--- src/rtl/delay_line_var.sv ---
`default_nettype none
// ----------------------------------------------------------------------------
// delay_line_var : runtime-programmable delay line (0..MAX_DELAY cycles)
//                  carrying a valid bit with every sample.
// Revision 1.0
// ----------------------------------------------------------------------------
module delay_line_var #(
  parameter int DATA_WIDTH = 8,
  parameter int MAX_DELAY  = 8,
  localparam int DLY_W     = $clog2(MAX_DELAY + 1)
) (
  input  logic                  clk,
  input  logic                  reset,
  input  logic                  en,
  input  logic [DLY_W-1:0]      delay_num,
  input  logic                  in_valid,
  input  logic [DATA_WIDTH-1:0] in_data,
  output logic                  out_valid,
  output logic [DATA_WIDTH-1:0] out_data,
  output logic                  cfg_err
);

  localparam logic [DLY_W-1:0] C_MAX_DLY = DLY_W'(MAX_DELAY);

  logic [MAX_DELAY-1:0]  r_v;
  logic [DATA_WIDTH-1:0] r_d [MAX_DELAY];
  logic [DLY_W-1:0]      r_dly_q;
  logic                  r_cfg_err;
  logic                  r_post_rst;

  logic                  w_over;
  logic [DLY_W-1:0]      w_dly_eff;
  logic                  w_flush;
  logic                  w_sel_v;
  logic [DATA_WIDTH-1:0] w_sel_d;

  assign w_over    = (delay_num > C_MAX_DLY);
  assign w_dly_eff = w_over ? C_MAX_DLY : delay_num;
  assign w_flush   = (w_dly_eff != r_dly_q);

  always_ff @(posedge clk) begin
    if (reset) begin
      r_v        <= '0;
      for (int i = 0; i < MAX_DELAY; i++) begin
        r_d[i] <= '0;
      end
      r_dly_q    <= '0;
      r_cfg_err  <= 1'b0;
      r_post_rst <= 1'b1;
    end else begin
      r_post_rst <= 1'b0;
      if (w_over) begin
        r_cfg_err <= 1'b1;
      end
      if (w_flush) begin
        r_dly_q <= w_dly_eff;
      end
      if (en) begin
        r_v[0] <= in_valid;
        r_d[0] <= in_data;
        for (int i = 1; i < MAX_DELAY; i++) begin
          r_v[i] <= r_v[i-1];
          r_d[i] <= r_d[i-1];
        end
      end
      // Flush overrides the shift for valids; only a freshly captured s[0] survives.
      if (w_flush) begin
        for (int i = 1; i < MAX_DELAY; i++) begin
          r_v[i] <= 1'b0;
        end
        if (!en) begin
          r_v[0] <= 1'b0;
        end
      end
    end
  end

  always_comb begin
    w_sel_v = in_valid;
    w_sel_d = in_data;
    for (int i = 0; i < MAX_DELAY; i++) begin
      if (r_dly_q == DLY_W'(i + 1)) begin
        w_sel_v = r_v[i];
        w_sel_d = r_d[i];
      end
    end
    // dly_q is still 0 right after reset, so the pass-through path must be masked.
    if (r_post_rst) begin
      w_sel_v = 1'b0;
      w_sel_d = '0;
    end
  end

  assign out_valid = w_sel_v;
  assign out_data  = w_sel_d;
  assign cfg_err   = r_cfg_err;

endmodule
`default_nettype wire

--- config.mk ---
export PLATFORM = ihp-sg13g2
export DESIGN_NAME = delay_line_var
export DESIGN_NICKNAME = d
export VERILOG_FILES = /design/src/rtl/delay_line_var.sv
export SDC_FILE = /design/constraint.sdc
export NUM_CORES = 1
export LEC_CHECK = 0
export BUFFER_PORTS_ARGS = -buffer_cell sg13g2_buf_2
export CORE_MARGIN = 20
export CORE_UTILIZATION = 61
export CTS_CLUSTER_SIZE = 7
export DETAILED_ROUTE_END_ITERATION = 10
export PLACE_DENSITY = 0.81
export SLEW_MARGIN = 20
export SYNTH_ARGS = -nofsm -noshare
export SYNTH_HDL_FRONTEND = slang
export SYNTH_SLANG_ARGS = --single-unit
--- constraint.sdc ---
create_clock -name clk -period 1.4 [get_ports clk]
set_clock_uncertainty 0.1 [all_clocks]
set_input_delay 0.21 -clock clk [delete_from_list [all_inputs] [get_ports clk]]
set_output_delay 0.21 -clock clk [all_outputs]
set_load 0.02 [all_outputs]
==> results of run 1 <==
-- worst paths after layout --
kind | startpoint | depth (start not counted) | slack [ps] | endpoint
setup / recovery | r_dly_q[3]$_SDFFE_PP0P_ | 7 | -390 | out_data[6]
hold / removal | en | 3 | 60 | r_d[1][1]$_SDFFCE_PN0P_
setup reg to reg | r_dly_q[1]$_SDFFE_PP0P_ | 7 | 190 | r_v[6]$_SDFFE_PP0P_
hold reg to reg | cfg_err$_SDFFE_PP0N_ | 2 | 190 | cfg_err$_SDFFE_PP0N_
-- report_power, final --
part           total (mW)  internal (mW)  switching, mW
clock                1.44          0.865          0.579
sequential           3.08           3.05         0.0224
combinational       0.442          0.203          0.238
total                4.96           4.12          0.840
-- metrics by stage --
stage                     util (%)  worst slack (ps)  TNS [ps]  std cells
final                        79.44            -387.8     -3314        731
after global routing         79.44            -482.8     -4201        731
after CTS                    78.86            -383.0     -3373        730
after detailed placement     73.14            -110.1    -797.9        693
after global placement       73.08            -75.67    -495.5        692
after floorplan                  -             62.86         0        620
-- layout make-up --
| class | count | area, sq um |
|---|---|---|
| tie cells | 78 | 566.1 |
| repair buffers | 140 | 1392 |
| flip-flops and latches | 78 | 3828 |
| inverters | 27 | 154.2 |
| multi-input cells | 389 | 3647 |
| clock inverters | 2 | 10.89 |
| clock buffers | 17 | 391.9 |
| fillers | 523 | 2586 |
-- worst min-delay path: stages --
cell and delay, ps:
buf_2 130, nand2_1 60, a21oi_1 60
-- flip-flops by register name, indices dropped and copies added, names as in the netlist --
signal      count
r_d            64
cfg_err         1
r_v             8
r_post_rst      1
r_dly_q         4
-- per-layer routing --
metal   global-route usage, %  up-vias  routed length [um]
Metal4                 0.3263        5                 834
Metal2                  23.76     1919                8567
Metal5                      0        -                  37
Metal3                  14.53      162                6810
Metal1                      -     2168                   -
-- cell usage after synthesis, types with 6 or more instances --
cell      count  share of area, %
or2_1         7              0.78
buf_4         7               1.3
dfrbpq_1     78                47
nor3_1       23               2.6
inv_1        25               1.7
nor2b_1      20               2.2
nand2_1      66               5.9
a21oi_1     104                12
mux2_1        8               1.8
buf_2         9               1.0
nor2_1       17               1.5
buf_1        26               2.3
nand2b_1     72               8.1
a221oi_1     18               3.2
o21ai_1      23               2.6
and2_1       13               1.5
buf_8         6               1.7
-- cells by family (layout without fill, tap and decap cells) --
family                 count (synthesis)  in the layout  share of synthesized area (%)
AO/OA/AOI/OAI                        151            151                          18.32
flip-flops                            78             78                          47.16
XOR/XNOR                               2              2                         0.3583
multiplexers                           8              8                          1.791
AND/OR/NAND/NOR                      228            228                          24.05
other                                  1             78                        0.08957
buffers and inverters                 75            186                          8.240
-- what timing repair did --
action	in CTS	in global routing
resized for setup	18	19
cloned	0	0
pin swaps	23	19
setup buffers	4	3
endpoints found under the setup margin	9	9
endpoints found under the hold margin	14	0
hold buffers	14	0
==> run summary, run 1 <==
The run finished, with violations left. The checks that failed: max-fanout violations, negative setup slack. The port buffer count came out at 25.

The minimum period implied by the final worst setup slack was 1788 ps; the number of max-cap violations was 0. Static timing analysis puts the maximum clock frequency at 559.3 MHz. In this design, the stage delay of the slowest critical-path cell is 210 ps. Kind of cell with the highest combined delay on the critical path: buffers and inverters.

The worst setup path is captured at an output pin. The tools report the worst hold slack across all endpoints as 61.15 ps. The effective utilization at floorplan came out at 64.44%. The logs give 0 for the hold violation count in the final report and 1 for the number of max-fanout violations in the final report.

After synthesis, flip-flops and latches occupy 47.16% of the total area. The prevailing post-synth register cell is dfrbpq_1. The synthesized design contains 78 register bits.

The area growth from synthesis to layout is 23.29%. For the design area, the log shows 9990 sq um. The tools report the number of nets still failing antenna checks after routing as 0. The buffers plus inverters on the worst setup path is 3.

The top-level I/O count is 26. Counting stages on the worst path, the most repeated cell is buf_2. After synthesis the cells add up to 8103 sq um. Mean cell area of the mapped netlist: 14.92 sq um. The wire-length estimate of the detail-placed layout is 12.15 mm. The area of the placeable core is 12580 sq um.

The critical path goes through buf_8, nand2b_2, nor3_2, buf_2, a21oi_2, a221oi_1, buf_2. The tools report the weighted congestion reported at the end of routability-driven placement as 0.4759. The total clock sinks was 78; the well tap count was 0. At the worst endpoint, the arrival time is 1480 ps. In the layout the commonest cells are a21oi_1 (98), tiehi (78), dfrbpq_1 (74). Before antenna repair, the detailed router went through 4 iterations. The min-delay analysis places its worst path in the category in2reg. The tools report the number of core rows as 29. After detailed routing, the number of remaining DRC violations is 0.

After layout, the design draws a total of 4.962 mW. Total number of yosys warnings: 1. Summed over all cells, the static leakage comes to 222.4 nW. Proportion of layout cells with a drive suffix above 1: 12.72%. The largest fanout of any net on the critical path came out at 5. The tools report the total number of nets in the final design as 747.

After clock tree synthesis, the clock-pin slew on the worst setup and hold paths is 30 ps. From bottom edge to top edge, the die measures 155.3 um. The post-layout worst setup margin was -387.8 ps; the total power divided by cell area was 496.7 nW/um^2. For the CTS H-tree depth, the log shows 4. The total global routing overflow was 0; the clock insertion delay at the later pin of the skew report was 340 ps. Synthesis handed over a netlist of 543 instances.

Setup violations remaining at the end of the flow were counted as 9. Entering global routing, the biggest net connects 17 pins. The ratio of final minimum period to clock period was 127.7%.

Among all stages on the critical path, the largest delay is contributed by dfrbpq_2. After detailed routing, the average wire length per cell comes to 22.23 um. In this run, distinct cell masters in the synthesized netlist total 30. The tools report the via count as 4254. TritonCTS built the clock tree.

The root buffer cell chosen for the clock tree is buf_4. The via count normalized by instance count is 5.819. The number of global-route vias before repair was 4190; the chip width was 155.3 um. The first-pass GRT wire length came out at 25.67 mm.

The kind of launch point of the worst setup path is a flop. The run gives 0 as the max-slew violation count. The start-to-end type of the worst setup path is reg2out. The run gives 2 as the number of buffers on the longest clock path. The logs give 0 for the number of antenna violations at the first check in global routing and 0.005011 V for the worst supply voltage drop on vdd. After detailed routing, the total wire length is 16.25 mm. The antenna diode count came out at 0. For this block, the initial DRC count from the detailed router was 259. Setup repair after global routing could not meet its margin everywhere. The actual transition at the worst max-transition pin came out at 195.5 ps. Counting the buffers created by CTS gives 17. The worst pin sits at a relative slew slack of 92.20%.

Most frequent standard cell in the layout excluding fill and tap cells: a21oi_1. The floorplan die area was 24100 sq um; the overall global routing resource usage was 9.364%. Once placement finished, the instance area stood at 9197 sq um. The tools report the data required time at the worst endpoint as 1090 ps.
Power figures use the tool's default switching activity.
==> run 2, diff against run 1 <==
- CORE_UTILIZATION: 61 -> 60
- PLACE_DENSITY: 0.81 -> 0.8
- SKIP_LAST_GASP: not set -> 1
==> run 2 against run 1 <==
Effect of this change: die area grew 1.2%; first-iteration DRC count shrank 2.3%; critical endpoint unchanged; fmax grew 2.1%; clock-buffer cell count is the same; non-clock buffer count shrank 9; the run still ends with max-fanout violations, negative setup slack unresolved.
==> run summary, run 2 (synthesis gave the netlist of run 1 again) <==
The flow ran to the end, but the final reports show violations. Failing checks: max-fanout violations, negative setup slack (unchanged). For the normalized max-slew margin, the log shows 92.30% (was 92.20%). The number of max-cap violations was 0 (unchanged). Actual transition at the worst max-transition pin: 193.2 ps (was 195.5 ps).

TritonCTS built the clock tree. The via count was 4140 (was 4254); the number of antenna violations at the first check in global routing was 0 (unchanged). The run gives 0 (unchanged) as the DRC violation count after routing. Most frequent standard cell in the layout excluding fill and tap cells: a21oi_1 (unchanged). Kind of launch point of the worst setup path: a flop (unchanged). The chip width was 156.2 um (was 155.3 um); the utilization of the core after routing was 76.40% (was 79.44%).

Cell-by-cell trace of the critical path: or2_1, buf_8, a221oi_1, o21ai_1, a221oi_1, buf_2 (was buf_8, nand2b_2, nor3_2, buf_2, a21oi_2, a221oi_1, buf_2). Floorplan die height: 156.2 um (was 155.3 um). The register with the most flip-flops was r_d (unchanged).

The design area is 10020 sq um (was 9990 sq um), and the weighted congestion reported at the end of routability-driven placement is 0.4858 (was 0.4759). The floorplan die area is 24400 sq um (was 24100 sq um). Setup repair after global routing could not meet its margin everywhere. The via count normalized by instance count is 5.734 (was 5.819), and the hold violation count in the final report is 0 (unchanged).

The number of setup violations in the final report is 9 (unchanged). The top-level I/O count was 26 (unchanged). The cell-internal power came out at 4.131 mW (was 4.122 mW). The logic depth of the worst register-to-register path is 7 (unchanged). The logs give 13120 sq um (was 12580 sq um) for the area of the placeable core and 0 (unchanged) for the well tap count.

Flip-flop count of the largest register after layout: 64 (unchanged). The tools report the worst reg2reg path startpoint as r_dly_q[1]$_SDFFE_PP0P_ (unchanged). The tools report the end of the worst register-to-register path as r_v[0]$_SDFF_PP0_ (was r_v[6]$_SDFFE_PP0P_).

The start-to-end type of the worst setup path is reg2out (unchanged). The tools report the worst min-delay path endpoint as cfg_err$_SDFFE_PP0N_ (was r_d[1][1]$_SDFFCE_PN0P_). The fmax was 571.0 MHz (was 559.3 MHz); the sequential share of power was 61.9% (was 62.0%).

For the post-layout worst setup margin, the log shows -351.3 ps (was -387.8 ps). The run gives 253 (was 259) as the violation count after the first detailed-route iteration. The largest fanout of any net on the critical path is 8 (was 5), and the length of the first detailed-routing pass in iterations is 5 (was 4).

The clock insertion delay at the later pin of the skew report came out at 330 ps (was 340 ps). The maximum cell stage delay along the critical path was 200 ps (was 210 ps). The effective utilization at floorplan is 61.77% (was 64.44%), and the combinational cell fraction of total power is 9.1% (was 8.9%).

The antenna diode count is 0 (unchanged), and the overall global routing resource usage is 8.848% (was 9.364%). Cell with the most instances on the worst path: a221oi_1 (was buf_2). The total power divided by cell area came out at 495.1 nW/um^2 (was 496.7 nW/um^2).

The buffers plus inverters on the worst setup path was 2 (was 3); the number of fill cells was 567 (was 523). The total CTS buffers is 17 (unchanged). The data arrival at the endpoint of the critical path is 1440 ps (was 1480 ps).

The number of core rows came out at 30 (was 29). Commonest cells after routing, fill and taps aside: a21oi_1 (103), tiehi (78), dfrbpq_1 (74) (was a21oi_1 (98), tiehi (78), dfrbpq_1 (74)). The max-slew violation count was 0 (unchanged). For the standby leakage power, the log shows 257.7 nW (was 222.4 nW). The launch point of the worst hold path is cfg_err$_SDFFE_PP0N_ (was en). The run gives 78 (unchanged) as the total clock sinks. The number of cells on the worst hold path is 2 (was 3). The portion of total power attributed to the clock network was 29.0% (was 29.1%). The run gives 15.36 mm (was 16.25 mm) as the total wirelength of the detailed-routed design.

Clock tree root driver cell: buf_4 (unchanged). The number of nets still failing antenna checks after routing was 0 (unchanged); the clock transition at the registers of the reported paths was 30 ps (about the same). The CTS H-tree depth was 4 (unchanged). Number of max-fanout violations in the final report: 1 (unchanged). The number of global-route vias before repair was 3966 (was 4190); the port buffer count was 25 (unchanged). The slowest library cell on the worst path was dfrbpq_2 (unchanged).

The final HPWL from detailed placement is 11.10 mm (was 12.15 mm), and the switching share of power is 16.74% (was 16.93%). Kind of cell with the highest combined delay on the critical path: compound AO/OA/AOI/OAI gates (was buffers and inverters). Leading registers by flop count: r_d (64), r_v (8), r_dly_q (4) (unchanged). The tools report the worst setup slack for register-to-register paths as 150 ps (was 190 ps). The routed length per instance is 21.28 um (was 22.23 um), and the ratio of final minimum period to clock period is 125.1% (was 127.7%). The total global routing overflow was 0 (unchanged); the number of buffers on the longest clock path was 2 (unchanged). The signed area change from the synthesized netlist to the final layout is 23.69% (was 23.29%).

The logs give 0.8308 mW (was 0.8401 mW) for the power dissipated by switching net loads and 4.962 mW (about the same) for the total power. The minimum period implied by the final worst setup slack was 1751 ps (was 1788 ps); the proportion of layout cells with a drive suffix above 1 was 12.47% (was 12.72%). The endpoint kind of the worst setup timing path was an output pin (unchanged). The data required time at the worst endpoint is 1090 ps (about the same).

The maximum number of pins on one net before global-route repair was 17 (unchanged); the total number of nets in the final design was 738 (was 747). The kind of path behind the tightest hold check is reg2reg (was in2reg). The worst supply voltage drop on vdd is 0.006528 V (was 0.005011 V), and the first-pass GRT wire length is 24.58 mm (was 25.67 mm).

For the area of placed instances, the log shows 9155 sq um (was 9197 sq um).
-- run 2: cell types whose count changed in the layout (fill, tap and decap cells not counted) --
cell           previous run  this run
buf_1                    68        60
buf_2                    45        38
buf_8                    24        31
a21oi_1                  98       103
a21oi_2                   6         1
nor3_1                   23        19
nor3_2                    1         5
buf_4                     6         4
dlygate4sd3_1            14        15
-- run 2: how the worst max path moves through the flow --
stage / from / to / slack [ps] / cells after the start
after floorplan: r_dly_q[2]$_SDFFE_PP0P_ / out_data[0] / 60 / 7
after global placement: r_dly_q[1]$_SDFFE_PP0P_ / out_data[0] / -30 / 8
after detailed placement: r_dly_q[0]$_SDFFE_PP0P_ / out_data[1] / -90 / 8
after CTS: r_dly_q[3]$_SDFFE_PP0P_ / out_data[1] / -370 / 7
after global routing: r_dly_q[0]$_SDFFE_PP0P_ / out_data[2] / -460 / 8
final: r_dly_q[2]$_SDFFE_PP0P_ / out_data[6] / -350 / 6
-- run 2: layout make-up --
class	count	area, sq um	area share [%]
inverter	27	154.2	1.539
clock buffer	17	391.9	3.910
timing repair buffer	131	1422	14.19
multi-input combinational	389	3649	36.40
clock inverter	2	10.89	0.1086
tie	78	566.1	5.648
sequential	78	3828	38.20
-- run 2: power by group through the flow --
stage	clock (mW)	combinational, mW	sequential [mW]
global route	1.54	0.491	3.07
detailed placement	0	0.393	3.10
CTS	1.47	0.437	3.07
floorplan	0	0.277	3.09
global placement	0	0.382	3.10
finish	1.44	0.450	3.07
-- run 2: repair_timing --
action | 4_1_cts | 5_1_grt
setup buffers | 6 | 0
hold buffers | 15 | 0
setup endpoints to repair | 9 | 9
pin swaps | 27 | 8
gates resized for setup | 20 | 9
endpoints found under the hold margin | 16 | 0
gates cloned | 0 | 0
-- run 2: metal layers --
metal   global-route usage (%)  routed length (um)  vias up
Metal5                       0                  22        -
Metal2                   24.30                8320     1820
Metal3                   12.53                6232      154
Metal4                       0                 785        3
Metal1                       -                   -     2163
-- run 2: worst register-to-register path, stage by stage, from the launching register on --
cell	delay [ps]
dfrbpq_2	230
buf_1	110
buf_1	90
and2_1	90
a22oi_1	70
o21ai_1	160
nand3_1	150
o21ai_1	120
-- run 2: through the flow --
stage | setup TNS [ps] | instances | hold WS [ps] | setup WS (ps)
2_1_floorplan | 0 | 620 | 142.2 | 62.86
3_3_place_gp | -207.5 | 682 | 175.3 | -34.70
3_5_place_dp | -590.8 | 682 | 178.6 | -92.32
4_1_cts | -3148 | 722 | 188.7 | -372.4
5_1_grt | -4048 | 722 | 223.4 | -463.4
6_report | -2991 | 722 | 192.7 | -351.3
==> run 3, diff against run 2 <==
- ABC_AREA: not set -> 1
- CORE_UTILIZATION: 60 -> 45
- PLACE_DENSITY: 0.8 -> 0.63
==> run 3 against run 2 <==
Effect of this change: the flow still finishes with violations (max-fanout violations, negative setup slack); clock power about the same; utilization down 16 points; clock-buffer cell count unchanged; first-iteration DRC count down 38%; critical endpoint is now out_data[5]; highest routed layer is now Metal4.
==> run summary, run 3 <==
The number of buffers on the longest clock path is 2 (unchanged), and the proportion of layout cells with a drive suffix above 1 is 22.38% (was 12.47%). The via count normalized by instance count is 5.148 (was 5.734). Effective utilization at floorplan: 46.25% (was 61.77%). The total clock sinks came out at 78 (unchanged).

The setup TNS came out at -2945 ps (was -2991 ps). The first-pass GRT wire length is 22.38 mm (was 24.58 mm), and the largest fanout of any net on the critical path is 8 (unchanged). The run gives 573.4 MHz (was 571.0 MHz) as the fmax.

The logs give 28210 sq um (was 24400 sq um) for the floorplan die area and 0 (unchanged) for the number of max-cap violations. The register with the most flip-flops is r_d (unchanged). Failing checks: max-fanout violations, negative setup slack (unchanged). The flow ran to the end, but the final reports show violations. The synthesized flop and latch total is 78 (unchanged), and the total global routing overflow is 0 (unchanged).

The port buffer count came out at 25 (unchanged). Clock insertion delay at the later pin of the skew report: 340 ps (was 330 ps). The library cell with the highest instance count after synthesis is nand2_1 (was a21oi_1).

The logic depth of the worst register-to-register path is 8 (was 7). The routed length per instance is 19.19 um (was 21.28 um). The prevailing post-synth register cell is dfrbpq_1 (unchanged). The run gives 51.87% (was 47.16%) as the post-synthesis sequential area ratio. The tools report the kind of launch point of the worst setup path as a flop (unchanged). The logs give 0.01303 V (was 0.006528 V) for the worst supply voltage drop on vdd and 0 (unchanged) for the hold violation count in the final report. Length of the first detailed-routing pass in iterations: 4 (was 5). Most frequent standard cell in the layout excluding fill and tap cells: nand2_1 (was a21oi_1). The end of the worst register-to-register path is r_v[3]$_SDFFE_PP0P_ (was r_v[0]$_SDFF_PP0_).

The floorplan die height came out at 167.9 um (was 156.2 um). Worst setup path endpoint: out_data[5] (was out_data[6]). For the total CTS buffers, the log shows 17 (unchanged). Setup repair after global routing could not meet its margin everywhere. The total power divided by cell area was 512.4 nW/um^2 (was 495.1 nW/um^2). The worst reg2reg path startpoint was r_dly_q[3]$_SDFFE_PP0P_ (was r_dly_q[1]$_SDFFE_PP0P_). The total number of yosys warnings was 1 (unchanged).

For the number of setup violations in the final report, the log shows 9 (unchanged). The DRC violation count after routing was 0 (unchanged); the switching share of power was 16.88% (was 16.74%). The post-synthesis cell type with the largest combined area is dfrbpq_1 (unchanged). The violation count after the first detailed-route iteration was 157 (was 253); the number of antenna violations at the first check in global routing was 0 (unchanged). For the number of core rows, the log shows 33 (was 30). The tools report the number of nets still failing antenna checks after routing as 0 (unchanged). For the top-level I/O count, the log shows 26 (unchanged). The post-layout worst setup margin was -343.9 ps (was -351.3 ps); the area of the placeable core was 15930 sq um (was 13120 sq um).

For the data required time at the worst endpoint, the log shows 1090 ps (about the same). The area share of the largest cell type after synthesis is 51.87% (was 47.16%). Area of placed instances: 8573 sq um (was 9155 sq um). The power dissipated by switching net loads came out at 0.8365 mW (was 0.8308 mW). The signed area change from the synthesized netlist to the final layout came out at 31.26% (was 23.69%).

The wire length on Metal2 was 7.488 mm (was 8.320 mm); the Metal4 wire length was 225 um (was 785 um). The max-slew violation count was 0 (unchanged). Clock tree root driver cell: buf_4 (unchanged). The standby leakage power is 439.8 nW (was 257.7 nW). The design area is 9669 sq um (was 10020 sq um). The actual transition at the worst max-transition pin is 198.6 ps (was 193.2 ps). The launch point of the worst path was r_dly_q[3]$_SDFFE_PP0P_ (was r_dly_q[2]$_SDFFE_PP0P_).

The total number of nets in the final design was 713 (was 738). The detailed-routed wire length on Metal3 is 5.658 mm (was 6.232 mm), and the total wirelength of the detailed-routed design is 13.37 mm (was 15.36 mm). TritonCTS built the clock tree. The run gives 25 (was 30) as the number of distinct library cells after synthesis. The kind of path behind the tightest hold check was reg2reg (unchanged). For the cell area after synthesis, the log shows 7366 sq um (was 8103 sq um).

The combinational cell fraction of total power was 8.9% (was 9.1%); the minimum period implied by the final worst setup slack was 1744 ps (was 1751 ps). The via count was 3588 (was 4140). Leading registers by flop count: r_d (64), r_v (8), r_dly_q (4) (unchanged).

The start-to-end type of the worst setup path is reg2out (unchanged). Weighted congestion reported at the end of routability-driven placement: 0.4956 (was 0.4858). The tools report the worst hold slack across all endpoints as 186.6 ps (was 192.7 ps). The chip width came out at 167.9 um (was 156.2 um).

The well tap count was 0 (unchanged). The tools report the cell count after synthesis as 511 (was 543). Synth top cells by count: nand2_1 (141), o21ai_1 (83), dfrbpq_1 (78), inv_1 (73), a21oi_1 (60) (was a21oi_1 (104), dfrbpq_1 (78), nand2b_1 (72), nand2_1 (66), buf_1 (26)). The run gives 92.08% (was 92.30%) as the normalized max-slew margin. The clock transition at the registers of the reported paths works out to 30 ps (about the same). For the portion of total power attributed to the clock network, the log shows 29.1% (was 29.0%). The maximum number of pins on one net before global-route repair was 17 (unchanged); the CTS H-tree depth was 4 (unchanged).

The antenna diode count was 0 (unchanged); the flip-flop count of the largest register after layout was 64 (unchanged). The worst setup slack for register-to-register paths is 200 ps (was 150 ps). The endpoint kind of the worst setup timing path was an output pin (unchanged). Cell-internal power: 4.118 mW (was 4.131 mW). The data arrival at the endpoint of the critical path was 1430 ps (was 1440 ps). Sequential share of power: 62.0% (was 61.9%). Commonest cells after routing, fill and taps aside: nand2_1 (104), o21ai_1 (83), tiehi (78) (was a21oi_1 (103), tiehi (78), dfrbpq_1 (74)). The mean cell area of the mapped netlist is 14.42 sq um (was 14.92 sq um), and the number of global-route vias before repair is 3867 (was 3966). The number of max-fanout violations in the final report came out at 1 (unchanged).

The final HPWL from detailed placement was 10.13 mm (was 11.10 mm). The overall global routing resource usage is 6.794% (was 8.848%). Ratio of final minimum period to clock period: 124.6% (was 125.1%). Leading post-synthesis cells by cell area: dfrbpq_1 (52%), nand2_1 (14%), o21ai_1 (10%), a21oi_1 (7.4%), inv_1 (5.4%) (was dfrbpq_1 (47%), a21oi_1 (12%), nand2b_1 (8.1%), nand2_1 (5.9%), a221oi_1 (3.2%)).
## run 3: changes by cell type after synthesis, sizes merged, moves of 13 or more
cell / change
a21oi: -35
o21ai: +60
nor3: -22
and2: -13
nand2: +82
nand2b: -71
a221oi: -18
buf: -24
inv: +51
nor2b: -16
## run 3: cells by family after synthesis
group	after synthesis	synth area share, %
flops	78	51.87
xor+xnor	3	0.5911
compound gates	152	19.38
other cells	1	0.09852
buf+inv	103	9.729
simple gates	174	18.33
## run 3: area by class of cell
class / count / area, sq um
timing repair buffer: 115 / 1422
fill: 913 / 6258
sequential: 78 / 3828
multi-input combinational: 329 / 3001
clock inverter: 2 / 10.89
tie: 78 / 566.1
clock buffer: 17 / 391.9
inverter: 78 / 448.2
## run 3: power by group through the flow
stage	combinational [mW]	sequential [mW]	clock [mW]
final	0.441	3.07	1.44
after global routing	0.488	3.07	1.56
after CTS	0.417	3.07	1.48
after detailed placement	0.334	3.10	0
after global placement	0.329	3.10	0
after floorplan	0.206	3.10	0
## run 3: critical path: stages, from the launching register on
cell,delay (ps)
dfrbpq_2,190
buf_8,80
inv_8,20
nand2_2,70
nor3_2,180
buf_8,140
a21oi_2,40
nand2_2,40
nand2_2,50
nand2_2,40
nand2_2,70
a21oi_2,90
buf_8,90
## run 3: worst min path at each step
stage	slack (ps)	from	end	cells after the start
after detailed placement	180	r_d[0][1]$_SDFFCE_PN0P_	r_d[0][1]$_SDFFCE_PN0P_	2
final	190	r_d[0][29]$_SDFFCE_PN0P_	r_d[0][29]$_SDFFCE_PN0P_	2
after floorplan	140	reset	r_post_rst$_DFF_P_	0
after CTS	190	r_d[0][29]$_SDFFCE_PN0P_	r_d[0][29]$_SDFFCE_PN0P_	2
after global routing	200	r_d[1][14]$_SDFFCE_PN0P_	r_d[1][14]$_SDFFCE_PN0P_	2
after global placement	180	r_d[0][30]$_SDFFCE_PN0P_	r_d[0][30]$_SDFFCE_PN0P_	2
## run 3: metal layers
layer   up-vias  share of wire [%]  global-route usage (%)
Metal1     1985                  -                       -
Metal2     1561                 56                   17.28
Metal3       42                 42                   10.68
Metal4        0                1.7                       0
Metal5        -                  0                       0
## run 3: what timing repair did
item,CTS,global route
setup buffers,1,3
pin swaps,7,11
hold endpoints to repair,15,0
gates cloned,0,0
setup endpoints to repair,9,10
hold buffers,15,0
resized for setup,51,26
## run 3: per-stage QoR
stage	setup slack, ps	cells	util, %	power, mW
finish	-343.9	697	60.71	4.954
global route	-471.8	697	60.71	5.124
CTS	-352.2	695	59.82	4.966
detailed placement	-123.5	660	53.83	3.435
global placement	-105.8	660	53.83	3.430
floorplan	118.6	588	-	3.307
